--- src/rtl/div_seq_if.sv ---
// Start/done handshake and operand/result bundle between the ALU control
// (master) and the iterative divider (slave).
interface div_seq_if #(
    parameter int unsigned WIDTH = 8
);
    logic             start;
    logic [WIDTH-1:0] dividend;
    logic [WIDTH-1:0] divisor;
    logic             busy;
    logic             done;
    logic [WIDTH-1:0] quotient;
    logic [WIDTH-1:0] remainder;
    logic             div_zero;

    modport master (
        output start, dividend, divisor,
        input  busy, done, quotient, remainder, div_zero
    );

    modport slave (
        input  start, dividend, divisor,
        output busy, done, quotient, remainder, div_zero
    );
endinterface

--- src/rtl/div_seq.sv ---
// Multi-cycle unsigned restoring divider: one quotient bit per clock via a
// trial subtraction, with a start/done handshake and held registered results.
module div_seq #(
    parameter int unsigned WIDTH = 8
) (
    input logic       clk,
    input logic       rst_n,
    div_seq_if.slave  bus
);
    localparam int unsigned CW = $clog2(WIDTH + 1);
    localparam logic [WIDTH:0] ONE = {{WIDTH{1'b0}}, 1'b1};

    typedef enum logic [1:0] {
        IDLE,
        RUN,
        DONE
    } state_t;

    state_t           state;
    state_t           state_nx;
    logic [WIDTH-1:0] dvs;
    logic [WIDTH-1:0] rem;
    logic [WIDTH-1:0] quo;
    logic [CW-1:0]    cnt;

    logic             accept;
    logic             dz_in;
    logic             last;
    logic [WIDTH:0]   shifted;
    logic [WIDTH:0]   trial;
    logic [WIDTH-1:0] rem_nx;
    logic [WIDTH-1:0] quo_nx;
    logic             busy_nx;
    logic             done_nx;

    assign accept = (state == IDLE) && bus.start;
    assign dz_in  = (bus.divisor == '0);
    assign last   = (state == RUN) && (cnt == CW'(1));

    always_ff @(posedge clk or negedge rst_n) begin
        if (!rst_n) begin
            state <= IDLE;
        end else begin
            state <= state_nx;
        end
    end

    always_comb begin
        state_nx = state;
        unique case (state)
            IDLE: begin
                if (bus.start) begin
                    state_nx = dz_in ? DONE : RUN;
                end
            end
            RUN: begin
                if (last) begin
                    state_nx = DONE;
                end
            end
            DONE:    state_nx = IDLE;
            default: state_nx = IDLE;
        endcase
    end

    // busy/done are decoded from the next state and then registered, so both
    // line up with the state they describe without a comb path to the port.
    always_comb begin
        busy_nx = (state_nx != IDLE);
        done_nx = (state_nx == DONE);
    end

    // The partial remainder is kept in WIDTH bits: whenever the trial borrows,
    // the shifted value is below the divisor, so its top bit is always zero.
    always_comb begin
        shifted = {rem, quo[WIDTH-1]};
        trial   = shifted + ~{1'b0, dvs} + ONE;
        if (!trial[WIDTH]) begin
            rem_nx = trial[WIDTH-1:0];
            quo_nx = {quo[WIDTH-2:0], 1'b1};
        end else begin
            rem_nx = shifted[WIDTH-1:0];
            quo_nx = {quo[WIDTH-2:0], 1'b0};
        end
    end

    always_ff @(posedge clk or negedge rst_n) begin
        if (!rst_n) begin
            dvs           <= '0;
            rem           <= '0;
            quo           <= '0;
            cnt           <= '0;
            bus.busy      <= 1'b0;
            bus.done      <= 1'b0;
            bus.quotient  <= '0;
            bus.remainder <= '0;
            bus.div_zero  <= 1'b0;
        end else begin
            bus.busy <= busy_nx;
            bus.done <= done_nx;
            if (accept) begin
                dvs <= bus.divisor;
                rem <= '0;
                quo <= bus.dividend;
                cnt <= CW'(WIDTH);
                if (dz_in) begin
                    bus.quotient  <= '1;
                    bus.remainder <= bus.dividend;
                    bus.div_zero  <= 1'b1;
                end
            end else if (state == RUN) begin
                rem <= rem_nx;
                quo <= quo_nx;
                cnt <= cnt - CW'(1);
                if (last) begin
                    bus.quotient  <= quo_nx;
                    bus.remainder <= rem_nx;
                    bus.div_zero  <= 1'b0;
                end
            end
        end
    end
endmodule
--- src/flat_wrapper.sv ---
// flat-port wrapper written by rule: the top's interface ports become plain ports
module div_seq_flat 
#(
    parameter int unsigned WIDTH = 8
)
  (clk, rst_n, bus_start, bus_dividend, bus_divisor, bus_busy, bus_done, bus_quotient, bus_remainder, bus_div_zero);
  div_seq_if #(.WIDTH(WIDTH)) bus_i ();
  input logic clk;
  input logic rst_n;
  input wire logic [$bits(bus_i.start)-1:0] bus_start;
  input wire logic [$bits(bus_i.dividend)-1:0] bus_dividend;
  input wire logic [$bits(bus_i.divisor)-1:0] bus_divisor;
  output wire logic [$bits(bus_i.busy)-1:0] bus_busy;
  output wire logic [$bits(bus_i.done)-1:0] bus_done;
  output wire logic [$bits(bus_i.quotient)-1:0] bus_quotient;
  output wire logic [$bits(bus_i.remainder)-1:0] bus_remainder;
  output wire logic [$bits(bus_i.div_zero)-1:0] bus_div_zero;
  assign bus_i.start = bus_start;
  assign bus_i.dividend = bus_dividend;
  assign bus_i.divisor = bus_divisor;
  assign bus_busy = bus_i.busy;
  assign bus_done = bus_i.done;
  assign bus_quotient = bus_i.quotient;
  assign bus_remainder = bus_i.remainder;
  assign bus_div_zero = bus_i.div_zero;
  div_seq #(.WIDTH(WIDTH)) u_core (.clk(clk), .rst_n(rst_n), .bus(bus_i));
endmodule
--- config.mk ---
export PLATFORM = ihp-sg13g2
export DESIGN_NAME = div_seq_flat
export DESIGN_NICKNAME = d
export VERILOG_FILES = /design/src/rtl/div_seq_if.sv /design/src/rtl/div_seq.sv /design/src/flat_wrapper.sv
export SDC_FILE = /design/constraint.sdc
export NUM_CORES = 1
export LEC_CHECK = 0
export BUFFER_PORTS_ARGS = -buffer_cell sg13g2_buf_4
export CAP_MARGIN = 0
export CORE_AREA = 25 25 146 149
export DETAILED_ROUTE_END_ITERATION = 16
export DIE_AREA = 0 0 171 174
export GPL_ROUTABILITY_DRIVEN = 0
export PLACE_DENSITY = 0.44
export SYNTH_ARGS = -nofsm -noshare
export SYNTH_HDL_FRONTEND = slang
export SYNTH_SLANG_ARGS = --single-unit
--- constraint.sdc ---
create_clock -name clk -period 2.5 [get_ports clk]
set_input_delay 0 -clock clk [delete_from_list [all_inputs] [get_ports clk]]
set_output_delay 0 -clock clk [all_outputs]
set_load 0.03 [all_outputs]
* Yosys cells after proc, flatten, opt, wreduce, memory -nomap -nowiden
Index checks and enable logic that the tools add are counted.
** Word-level totals
- Flip-flop bits (word level) :: 49
- Input port bits :: 19
- Output and inout bits :: 19
- Word-level logic and storage cells :: 50
** Cells by class
- Add/subtract/negate cells :: 3
- Eq/ne operators :: 4
- Multiplexer cells :: 24
- Bitwise operators :: 1
- Reductions and logical operators :: 8
** Operator list (count)
- $mux 8 :: 13
- $add 9x1->9 const B :: 1
- $add 9x9->9 :: 1
- $not 8->9 :: 1
- $logic_not 8->1 :: 1
- $mux 4 :: 2
- $mux 2 :: 3
- $reduce_bool 2->1 :: 3
- $mux 1 :: 5
- $eq 4x1->1 const B :: 1
- $pmux 2 s2 :: 1
- $sub 4x1->4 const B :: 1
- $reduce_and 3->1 :: 1
- $eq 2x1->1 const B :: 1
- $eq 2x2->1 const B :: 1
- $logic_and 1x1->1 :: 2
- $logic_not 2->1 :: 1
- $ne 2x2->1 const B :: 1

* Depth between registers and ports, before layout
Gate-level depths: netlist of the first run.
- Word-level depth :: 7
- Depth in mapped cells :: 8
- Gate-level depth less buffers :: 7

* Worst setup path before layout of the first run
Ideal clock, no wire load.
- Kind :: reg-to-reg
- Start point :: reg u_core.rem[0]
- End point :: reg u_core.bus.remainder[1] (netlist name)
- Data arrival time :: 1.258 ns
- Data required time :: 2.369 ns
- Slack :: 1.110 ns
- Stages on the path, launching flop included :: 8
- Path buffers :: 0
- Path through :: dfrbpq_1 > nand2b_1 > a221oi_1 > nor4_2 > nor4_2 > o21ai_1 > xor2_1 > o21ai_1
** Between the ends
- Word-level cells in the longest chain between the ends :: 6
** RTL lines
- start, declared :: RTL line div_seq.sv:22 : logic [WIDTH-1:0] rem;
- start signal, assigned :: RTL line div_seq.sv:112 : rem <= rem_nx;
- $add 9x9->9 :: RTL line div_seq.sv:77 : trial = shifted + ~{1'b0, dvs} + ONE;
- $add 9x1->9 :: RTL line div_seq.sv:77
- $mux 8 * :: RTL line div_seq.sv:78 : if (!trial[WIDTH]) begin
- $mux 8 * :: RTL line div_seq.sv:115 : if (last) begin
- $mux 8 * :: RTL line div_seq.sv:111 : end else if (state == RUN) begin
- $mux 8 * :: RTL line div_seq.sv:101 : if (accept) begin
Mark *: on every way between the ends. The rest lies on a longest branch, timed or not. The select of a mux whose other input is x is not followed.
A chain may end at the register's enable or synchronous reset.

* Final worst setup path of the first run
- Start point :: reg u_core.rem[0]
- End point :: reg u_core.bus.remainder[0] (netlist name)
** Between the ends
- Word-level cells in the longest chain between the ends :: 6
** RTL lines (RTL line)
- $add 9x9->9 :: div_seq.sv:77
- $add 9x1->9 :: div_seq.sv:77
- $mux 8 :: div_seq.sv:78
- $mux 8 :: div_seq.sv:115
- $mux 8 :: div_seq.sv:111
- $mux 8 :: div_seq.sv:101
Every way passes these cells. The select of a mux whose other input is x is not followed.

==> results of run 1 <==
worst paths after layout:
path                                   startpoint  slack (ns)                 endpoint  depth (start not counted)
max                                 u_core.rem[0]        0.80  u_core.bus.remainder[0]                          7
min in group asynchronous                   rst_n        0.34   u_core.bus.quotient[4]                          2
max reg2reg                         u_core.rem[0]        0.80  u_core.bus.remainder[0]                          7
min reg2reg                u_core.bus.quotient[5]        0.29   u_core.bus.quotient[5]                          2
max in group asynchronous                   rst_n        1.34  u_core.bus.remainder[0]                          5
min                                     bus_start        0.03            u_core.rem[6]                          4
worst max-delay path: cells and delay by family (launching register included):
family           cells  cell delay (ns)
AO/OA/AOI/OAI        4             0.82
XOR/XNOR             1             0.14
flip-flops           1             0.22
AND/OR/NAND/NOR      2             0.39
layer usage:
| metal | wire [um] | part of all wire [%] | track usage, % | up-vias |
|---|---|---|---|---|
| Metal4 | 74 | 0.78 | 0 | 0 |
| Metal1 | - | - | - | 1054 |
| Metal2 | 5200 | 55 | 11.0 | 916 |
| Metal3 | 4200 | 44 | 7.35 | 19 |
| Metal5 | 0 | 0 | 0 | - |
power by group:
part	internal, uW	switching (uW)
logic	644	838
registers	1560	186
clock network	133	167
total	2340	1190
state kept, by name (all words and copies together), names as in the netlist:
register / count
u_core.bus.quotient: 8
u_core.bus.remainder: 8
u_core.dvs: 8
u_core.quo: 8
u_core.rem: 8
u_core.cnt: 4
u_core.bus.busy: 1
u_core.bus.div_zero: 1
u_core.bus.done: 1
u_core.state: 1
cell type report:
class                      instances  area (um2)  area share (%)
timing repair buffer              71         938            17.7
clock buffer                       9         131            2.46
multi-input combinational        169        1750            32.9
inverter                          25         136            2.57
sequential                        48        2350            44.4
per-stage QoR:
stage | utilization, % | instance area (um2) | hold slack (ns) | power [uW]
after CTS | 36.4 | 5300 | 0.0233 | 3570
after global placement | 33.6 | 4890 | 0.174 | 3250
after detailed placement | 33.6 | 4890 | 0.183 | 3240
after global routing | 36.4 | 5300 | 0.0353 | 3790
after floorplan | - | 4290 | 0.0956 | 2750
final | 36.4 | 5300 | 0.0306 | 3530
cell usage after synthesis:
library cell / count / area (um2)
a21oi_1: 18 / 163
and2_1: 2 / 18.1
xor2_1: 5 / 72.6
o21ai_1: 41 / 372
nand2_1: 14 / 102
mux2_1: 7 / 127
inv_1: 25 / 136
nor4_2: 2 / 43.5
or4_2: 1 / 16.3
dfrbpq_1: 48 / 2350
nor3_1: 1 / 9.07
a221oi_1: 2 / 29.0
nand3_1: 2 / 18.1
nor4_1: 3 / 32.7
a21o_1: 2 / 25.4
buf_1: 7 / 50.8
nand2b_1: 12 / 109
nand2b_2: 1 / 14.5
nor2_1: 13 / 94.3
a22oi_1: 23 / 250
buf_2: 1 / 9.07
nand3b_1: 2 / 25.4
nor2b_1: 7 / 63.5
xnor2_1: 11 / 160
logic make-up after synthesis:
group                     after synthesis  synth area share (%)
AOI/OAI and AO/OA                      86                  19.6
xor gates and xnor gates               16                  5.41
buffers and inverters                  33                  4.57
DFF                                    48                  54.8
muxes                                   7                  2.96
and+or+nand+nor                        60                  12.7
==> impl_metrics.tcl, run 1 <==
set metrics [dict create \
    status "completed" \
    place_hpwl_um 7440 \
    cts_tree "done" \
    hold_path_class "primary input to register" \
    fillers 938 \
    drc 0 \
    fp.dieH_um 174 \
    cts_hold_buf 17 \
    worstPathCellList "nand2b_1, a221oi_1, or4_2, a221oi_1, o21ai_1, xnor2_1, o21ai_1" \
    relSlewSlack_pct 80.3 \
    drv_fanout 0 \
    ys_ff_latch 48 \
    pre_cts_ws_ns 0.808 \
    setup_viol 0 \
    rows 32 \
    synth_cells 250 \
    grt_pass1_wl_um 14900 \
    pwr_density_cell_nw_per_um2 666 \
    critPathMaxStageDelay_ns 0.43 \
    cts_num_sinks 48 \
    vias_per_cell 6.18 \
    htree_levels 3 \
    drt_pass1_iterations 4 \
    slew_violations 0 \
    antenna_left 0 \
    final_nets 343 \
    worstSkewPairLatency_ns 0.23 \
    cts-resized-gates 0 \
    drtIter0Drc 58 \
    final_common_cell "dfrbpq_1" \
    critPathSlowestCell "a221oi_1" \
    route.vias.total 1989 \
    setup_ws_ns 0.801 \
    synth_cell_type_count 24 \
    numCtsBuffers 9 \
    layoutNonFillerInstCount 322 \
    cts.clk_slew.worst_paths_ns 0.05 \
    yosysSeqAreaShare_pct 54.8 \
    post-cts-setup-buffer-count 0 \
    end_kind "register" \
    place_inst 296 \
    grt_setup_unrepaired "false" \
    drt_wl_total_um 9480 \
    peakVddDrop_mv 7.92 \
    die-area_um2 29800 \
    worst_slew_pin_slew_ns 0.493 \
    area_growth_pct 23.5 \
    arrival_ns 1.80 \
    ys_warn_count 1 \
    synthesis.area_um2 4290 \
    port_buffers 37 \
    grt_pass1_vias 2204 \
    synth.avg_cell_area_um2 17.2 \
    synth_nets 269 \
    power_leakage_uw 0.610 \
    drv_cap 0 \
    wl_per_cell_um 29.4 \
    cts-root-buf "buf_4" \
    start_kind "register" \
    required_ns 2.60 \
    tap_cells 0 \
    hold_viol 0 \
    antenna_found_initial 0 \
    io_pins 38 \
    fin_crit_ns 1.70 \
    tns_ns 0 \
    clock_path_buffers 2 \
    fin_skew_ns 0.00327 \
    n_antenna_cell 0 \
    core_area_um2 14600 \
    crit_path_max_fanout 7 \
    grt_overflow 0 \
    finalCritPeriodShare_pct 68.0 \
    critPathKind "register to register" \
    grt_max_degree 9 \
    final_cell_mix "dfrbpq_1 (48), buf_4 (46), o21ai_1 (41)" \
    die_w_um 171 \
    drive_above_1_share_pct 15.5 \
    fmax_mhz 588 \
    start_util_pct 29.5 \
    grt.total_usage_pct 4.50 \
]
Note: power is estimated with default switching activity, not from simulation.
==> run 2, diff against run 1 <==
--- a/config.mk
+++ b/config.mk
@@ -11,7 +11,7 @@
 export DETAILED_ROUTE_END_ITERATION = 16
 export DIE_AREA = 0 0 171 174
 export GPL_ROUTABILITY_DRIVEN = 0
-export PLACE_DENSITY = 0.44
+export PLACE_DENSITY = 0.46
 export SYNTH_ARGS = -nofsm -noshare
 export SYNTH_HDL_FRONTEND = slang
 export SYNTH_SLANG_ARGS = --single-unit
==> constraint.sdc (replaced) <==
create_clock -name clk -period 1.5 [get_ports clk]
set_input_delay 0 -clock clk [delete_from_list [all_inputs] [get_ports clk]]
set_output_delay 0 -clock clk [all_outputs]
set_load 0.03 [all_outputs]
==> run 2 against run 1 <==
Sequential share of layout area is 1.4 points lower. Register-to-register slack worse by 0.79 ns. Fmax is 14% higher. Power is 74% higher. Largest cell class unchanged. Highest routed layer is now Metal5.
==> impl_metrics.tcl, run 2 (same netlist as run 1, synthesis figures left out) <==
set metrics [dict create \
    setup_ws_ns 0.0122 \
    grt_pass1_wl_um 15400 \
    cts.clk_slew.worst_paths_ns 0.05 \
    final_common_cell "buf_4" \
    status "completed" \
    fmax_mhz 672 \
    end_kind "register" \
    hold_depth 5 \
    fin_crit_ns 1.49 \
    drtIter0Drc 96 \
    cts_tree "done" \
    fp.dieH_um 174 \
    grt.total_usage_pct 4.64 \
    pwr_density_cell_nw_per_um2 1120 \
    worstSkewPairLatency_ns 0.23 \
    htree_levels 3 \
    route.vias.total 2103 \
    crit_path_max_fanout 7 \
    clock_path_buffers 2 \
    grt_overflow 0 \
    final_cell_mix "buf_4 (48), dfrbpq_1 (44), o21ai_1 (41)" \
    setup_viol 0 \
    relSlewSlack_pct 84.7 \
    area_growth_pct 28.1 \
    place_hpwl_um 7620 \
    n_antenna_cell 0 \
    drt_wl_total_um 9850 \
    cts-root-buf "buf_4" \
    port_buffers 37 \
    wl_per_cell_um 28.7 \
    tap_cells 0 \
    fin_skew_ns 0.00458 \
    grt_setup_unrepaired "true" \
    die-area_um2 29800 \
    antenna_found_initial 0 \
    grt_pass1_vias 2325 \
    core_area_um2 14600 \
    reg2reg_slack_ns 0.01 \
    start_kind "register" \
    hold_viol 0 \
    pre_cts_ws_ns 0.0474 \
    drv_fanout 0 \
    hold_start "bus_start" \
    vias_per_cell 6.13 \
    rr_endpoint "u_core.bus.remainder[2]" \
    numCtsBuffers 9 \
    power_leakage_uw 0.598 \
    drc 0 \
    cts_num_sinks 48 \
    critPathKind "register to register" \
    rows 32 \
    antenna_left 0 \
    hold_path_class "primary input to register" \
    drv_cap 0 \
    grt_max_degree 9 \
    final_nets 364 \
    arrival_ns 1.59 \
    drt_pass1_iterations 4 \
    drive_above_1_share_pct 18.1 \
    finalCritPeriodShare_pct 99.2 \
    holdPathEnd "u_core.bus.div_zero" \
    start_util_pct 29.5 \
    worst_slew_pin_slew_ns 0.383 \
    holdWs_ns 0.0512 \
    required_ns 1.60 \
    slew_violations 0 \
    die_w_um 171 \
    reg2reg_from "u_core.rem[0]" \
    peakVddDrop_mv 9.76 \
    io_pins 38 \
    fin_total_pwr_uw 6140 \
    reg2reg_depth 9 \
]
==> run 2: per-layer routing <==
layer / share of wire, % / vias to the layer above / routed length (um) / GRT usage, %
Metal4: 1.4 / 3 / 135 / 0
Metal2: 54 / 984 / 5290 / 11.3
Metal1: - / 1094 / - / -
Metal5: 0.061 / - / 6 / 0
Metal3: 45 / 22 / 4420 / 7.59
==> run 2: area by class of cell <==
cell class	instances	area [um2]
flip-flops and latches	48	2360
fillers	936	9080
repair buffers	92	1110
inverters	25	138
multi-input cells	169	1760
clock buffers	9	131
==> run 2: critical path: stages (launching register included) <==
cell,delay (ns)
dfrbpq_2,0.20
nand2b_1,0.08
a221oi_1,0.07
buf_2,0.11
or4_2,0.21
a221oi_1,0.17
buf_4,0.15
o21ai_1,0.09
xor2_1,0.15
o21ai_1,0.12
==> run 2: what timing repair did <==
| action | CTS | global route |
|---|---|---|
| setup endpoints to repair | 0 | 14 |
| gates resized for setup | 0 | 8 |
| hold buffers | 16 | 0 |
| setup buffers | 0 | 3 |
| hold endpoints to repair | 21 | 0 |
==> run 2: per-stage QoR <==
stage          std cells  TNS [ns]  instance area, um2  util, %
2_1_floorplan        250         0                4290        -
3_3_place_gp         315         0                5060     34.7
3_5_place_dp         315         0                5060     34.7
4_1_cts              340         0                5450     37.4
5_1_grt              343    -0.302                5500     37.7
6_report             343         0                5500     37.7
==> run 2: worst max-delay path by stage <==
stage,start,end,slack (ns),cells past startpoint
floorplan,u_core.rem[0],u_core.bus.remainder[1],0.11,7
global placement,u_core.rem[0],u_core.bus.remainder[2],0.08,8
detailed placement,u_core.dvs[1],u_core.rem[2],0.05,8
CTS,u_core.dvs[1],u_core.rem[2],0.03,8
global route,u_core.rem[0],u_core.bus.remainder[2],-0.07,9
finish,u_core.rem[0],u_core.bus.remainder[2],0.01,9
==> run 2: power by group <==
part | internal [uW] | total (uW) | switching (uW)
Clock | 221 | 504 | 282
Combinational | 1230 | 2740 | 1510
Sequential | 2620 | 2890 | 276
==> run 3, diff against run 2 <==
--- a/config.mk
+++ b/config.mk
@@ -8,10 +8,12 @@
 export BUFFER_PORTS_ARGS = -buffer_cell sg13g2_buf_4
 export CAP_MARGIN = 0
 export CORE_AREA = 25 25 146 149
+export CTS_CLUSTER_DIAMETER = 100
 export DETAILED_ROUTE_END_ITERATION = 16
 export DIE_AREA = 0 0 171 174
 export GPL_ROUTABILITY_DRIVEN = 0
 export PLACE_DENSITY = 0.46
+export REMOVE_ABC_BUFFERS = 1
 export SYNTH_ARGS = -nofsm -noshare
 export SYNTH_HDL_FRONTEND = slang
 export SYNTH_SLANG_ARGS = --single-unit
==> run 3 against run 2 <==
Count of clock-buffer cells in the layout is the same. Worst setup slack gained 0.033 ns. Global-route usage is essentially flat. First-iteration DRC count shrank 32%. Sequential cell count unchanged. Combinational power hardly changed. Cell count is 0.58% higher. Via count is 2.0% lower. Worst hold slack better by 0.014 ns. Utilization grew 0.19 points. Clock skew rose by 0.0021 ns. Highest routed layer is now Metal4.
==> impl_metrics.tcl, run 3 (same netlist as run 1, synthesis figures left out) <==
set metrics [dict create \
    wl_metal3_um 4100 \
    cts_num_sinks 48 \
    holdWs_ns 0.0653 \
    final_nets 366 \
    clock_path_buffers 2 \
    reg2reg_slack_ns 0.05 \
    rows 32 \
    cp_num_buf_inv 2 \
    holdPathEnd "u_core.bus.div_zero" \
    die-area_um2 29800 \
    finalCritPeriodShare_pct 97.0 \
    crit_family "compound AO/OA/AOI/OAI gates" \
    hold_start "bus_start" \
    port_buffers 37 \
    hold_path_class "primary input to register" \
    relSlewSlack_pct 88.5 \
    numCtsBuffers 9 \
    io_pins 38 \
    reg2reg_from "u_core.rem[0]" \
    worstSkewPairLatency_ns 0.24 \
    place_area_um2 5030 \
    fin_skew_ns 0.00665 \
    layoutNonFillerInstCount 345 \
    wl_per_cell_um 28.7 \
    start_kind "register" \
    peakVddDrop_mv 9.50 \
    critPathMaxStageDelay_ns 0.21 \
    wl_metal2_um 5710 \
    fillers 962 \
    start_util_pct 29.5 \
    crit_path_max_fanout 7 \
    die_w_um 171 \
    tap_cells 0 \
    drv_cap 0 \
    power_leakage_uw 0.592 \
    end_kind "register" \
    drt_pass1_iterations 4 \
    tns_ns 0 \
    route.vias.total 2060 \
    cts_tree "done" \
    grt_pass1_wl_um 15500 \
    place_inst 312 \
    htree_levels 3 \
    antenna_left 0 \
    grt_pass1_vias 2301 \
    area_growth_pct 28.7 \
    critPathKind "register to register" \
    cts.clk_slew.worst_paths_ns 0.05 \
    drive_above_1_share_pct 18.8 \
    setup_viol 0 \
    reg2reg_depth 9 \
    antenna_found_initial 0 \
    fin_area_um2 5520 \
    grt_overflow 0 \
    hold_viol 0 \
    slew_violations 0 \
    dr_wl_metal4_um 90 \
    place_hpwl_um 7680 \
    required_ns 1.60 \
    grt_setup_unrepaired "true" \
    status "completed" \
    cts-root-buf "buf_4" \
    worst_slew_pin_slew_ns 0.288 \
    grt_max_degree 9 \
    worstPathCellList "nor2b_2, a221oi_1, buf_2, or4_2, a221oi_1, buf_2, o21ai_1, xor2_1, o21ai_1" \
    fmax_mhz 687 \
    drv_fanout 0 \
    pwr_density_cell_nw_per_um2 1110 \
    drt_wl_total_um 9900 \
    vias_per_cell 5.97 \
    drtIter0Drc 65 \
    arrival_ns 1.56 \
    hold_depth 5 \
    fp.dieH_um 174 \
    fin_crit_ns 1.45 \
    n_antenna_cell 0 \
    core_area_um2 14600 \
    final_cell_mix "buf_4 (46), dfrbpq_1 (45), o21ai_1 (41)" \
    rr_endpoint "u_core.bus.remainder[3]" \
    fin_total_pwr_uw 6140 \
    grt.total_usage_pct 4.69 \
    drc 0 \
    critPathSlowestCell "or4_2" \
    final_common_cell "buf_4" \
]
run 3: cell count changes in the layout (fill, tap and decap cells not counted):
cell / previous run / this run
dlygate4sd3_1: 16 / 17
dfrbpq_1: 44 / 45
nor2b_2: 2 / 3
buf_4: 48 / 46
dfrbpq_2: 4 / 3
nand2b_1: 12 / 10
buf_2: 1 / 4
nor2b_1: 5 / 4
nand2b_2: 1 / 3
run 3: cell type report:
class                           count  area, um2  share of cell area (%)
Sequential cell                    48       2360                    42.7
Multi-Input combinational cell    169       1770                    32.1
Timing Repair Buffer               94       1130                    20.4
Inverter                           25        138                    2.50
Clock buffer                        9        131                    2.36
run 3: worst max path at each step:
stage,start,endpoint,slack (ns),depth (start not counted)
floorplan,u_core.bus.done,u_core.bus.remainder[5],-0.11,6
global placement,u_core.rem[0],u_core.rem[2],0.09,8
detailed placement,u_core.quo[7],u_core.rem[3],0.06,8
CTS,u_core.rem[0],u_core.bus.remainder[3],0.05,8
global route,u_core.quo[7],u_core.rem[3],-0.03,9
finish,u_core.rem[0],u_core.bus.remainder[3],0.05,9
run 3: power breakdown:
part	switching [uW]	internal (uW)	total, uW
logic	1480	1240	2730
clock network	285	221	506
registers	293	2610	2910
total	2060	4080	6140
run 3: worst register-to-register path, delay by kind of cell, from the launching register on:
family / cells / stage delay [ns]
AOI/OAI and AO/OA: 4 / 0.42
DFF: 1 / 0.20
and+or+nand+nor: 2 / 0.32
buffers and inverters: 2 / 0.25
xor gates and xnor gates: 1 / 0.14
run 3: per-layer routing:
| layer | vias to the layer above | part of all wire (%) | GRT usage (%) |
|---|---|---|---|
| Metal5 | - | 0 | 0 |
| Metal4 | 0 | 0.91 | 0 |
| Metal3 | 19 | 41 | 7.05 |
| Metal2 | 940 | 58 | 12.2 |
| Metal1 | 1101 | - | - |
run 3: repair_timing:
action | in CTS | in global routing
hold buffers | 17 | 0
endpoints found under the setup margin | 0 | 13
setup buffers | 0 | 7
hold endpoints to repair | 25 | 0
gates resized for setup | 0 | 10
run 3: metrics by stage:
| stage | util [%] | worst slack [ns] |
|---|---|---|
| floorplan | - | -0.108 |
| global placement | 34.5 | 0.0895 |
| detailed placement | 34.5 | 0.0617 |
| CTS | 37.3 | 0.0525 |
| global route | 37.9 | -0.0294 |
| finish | 37.9 | 0.0452 |
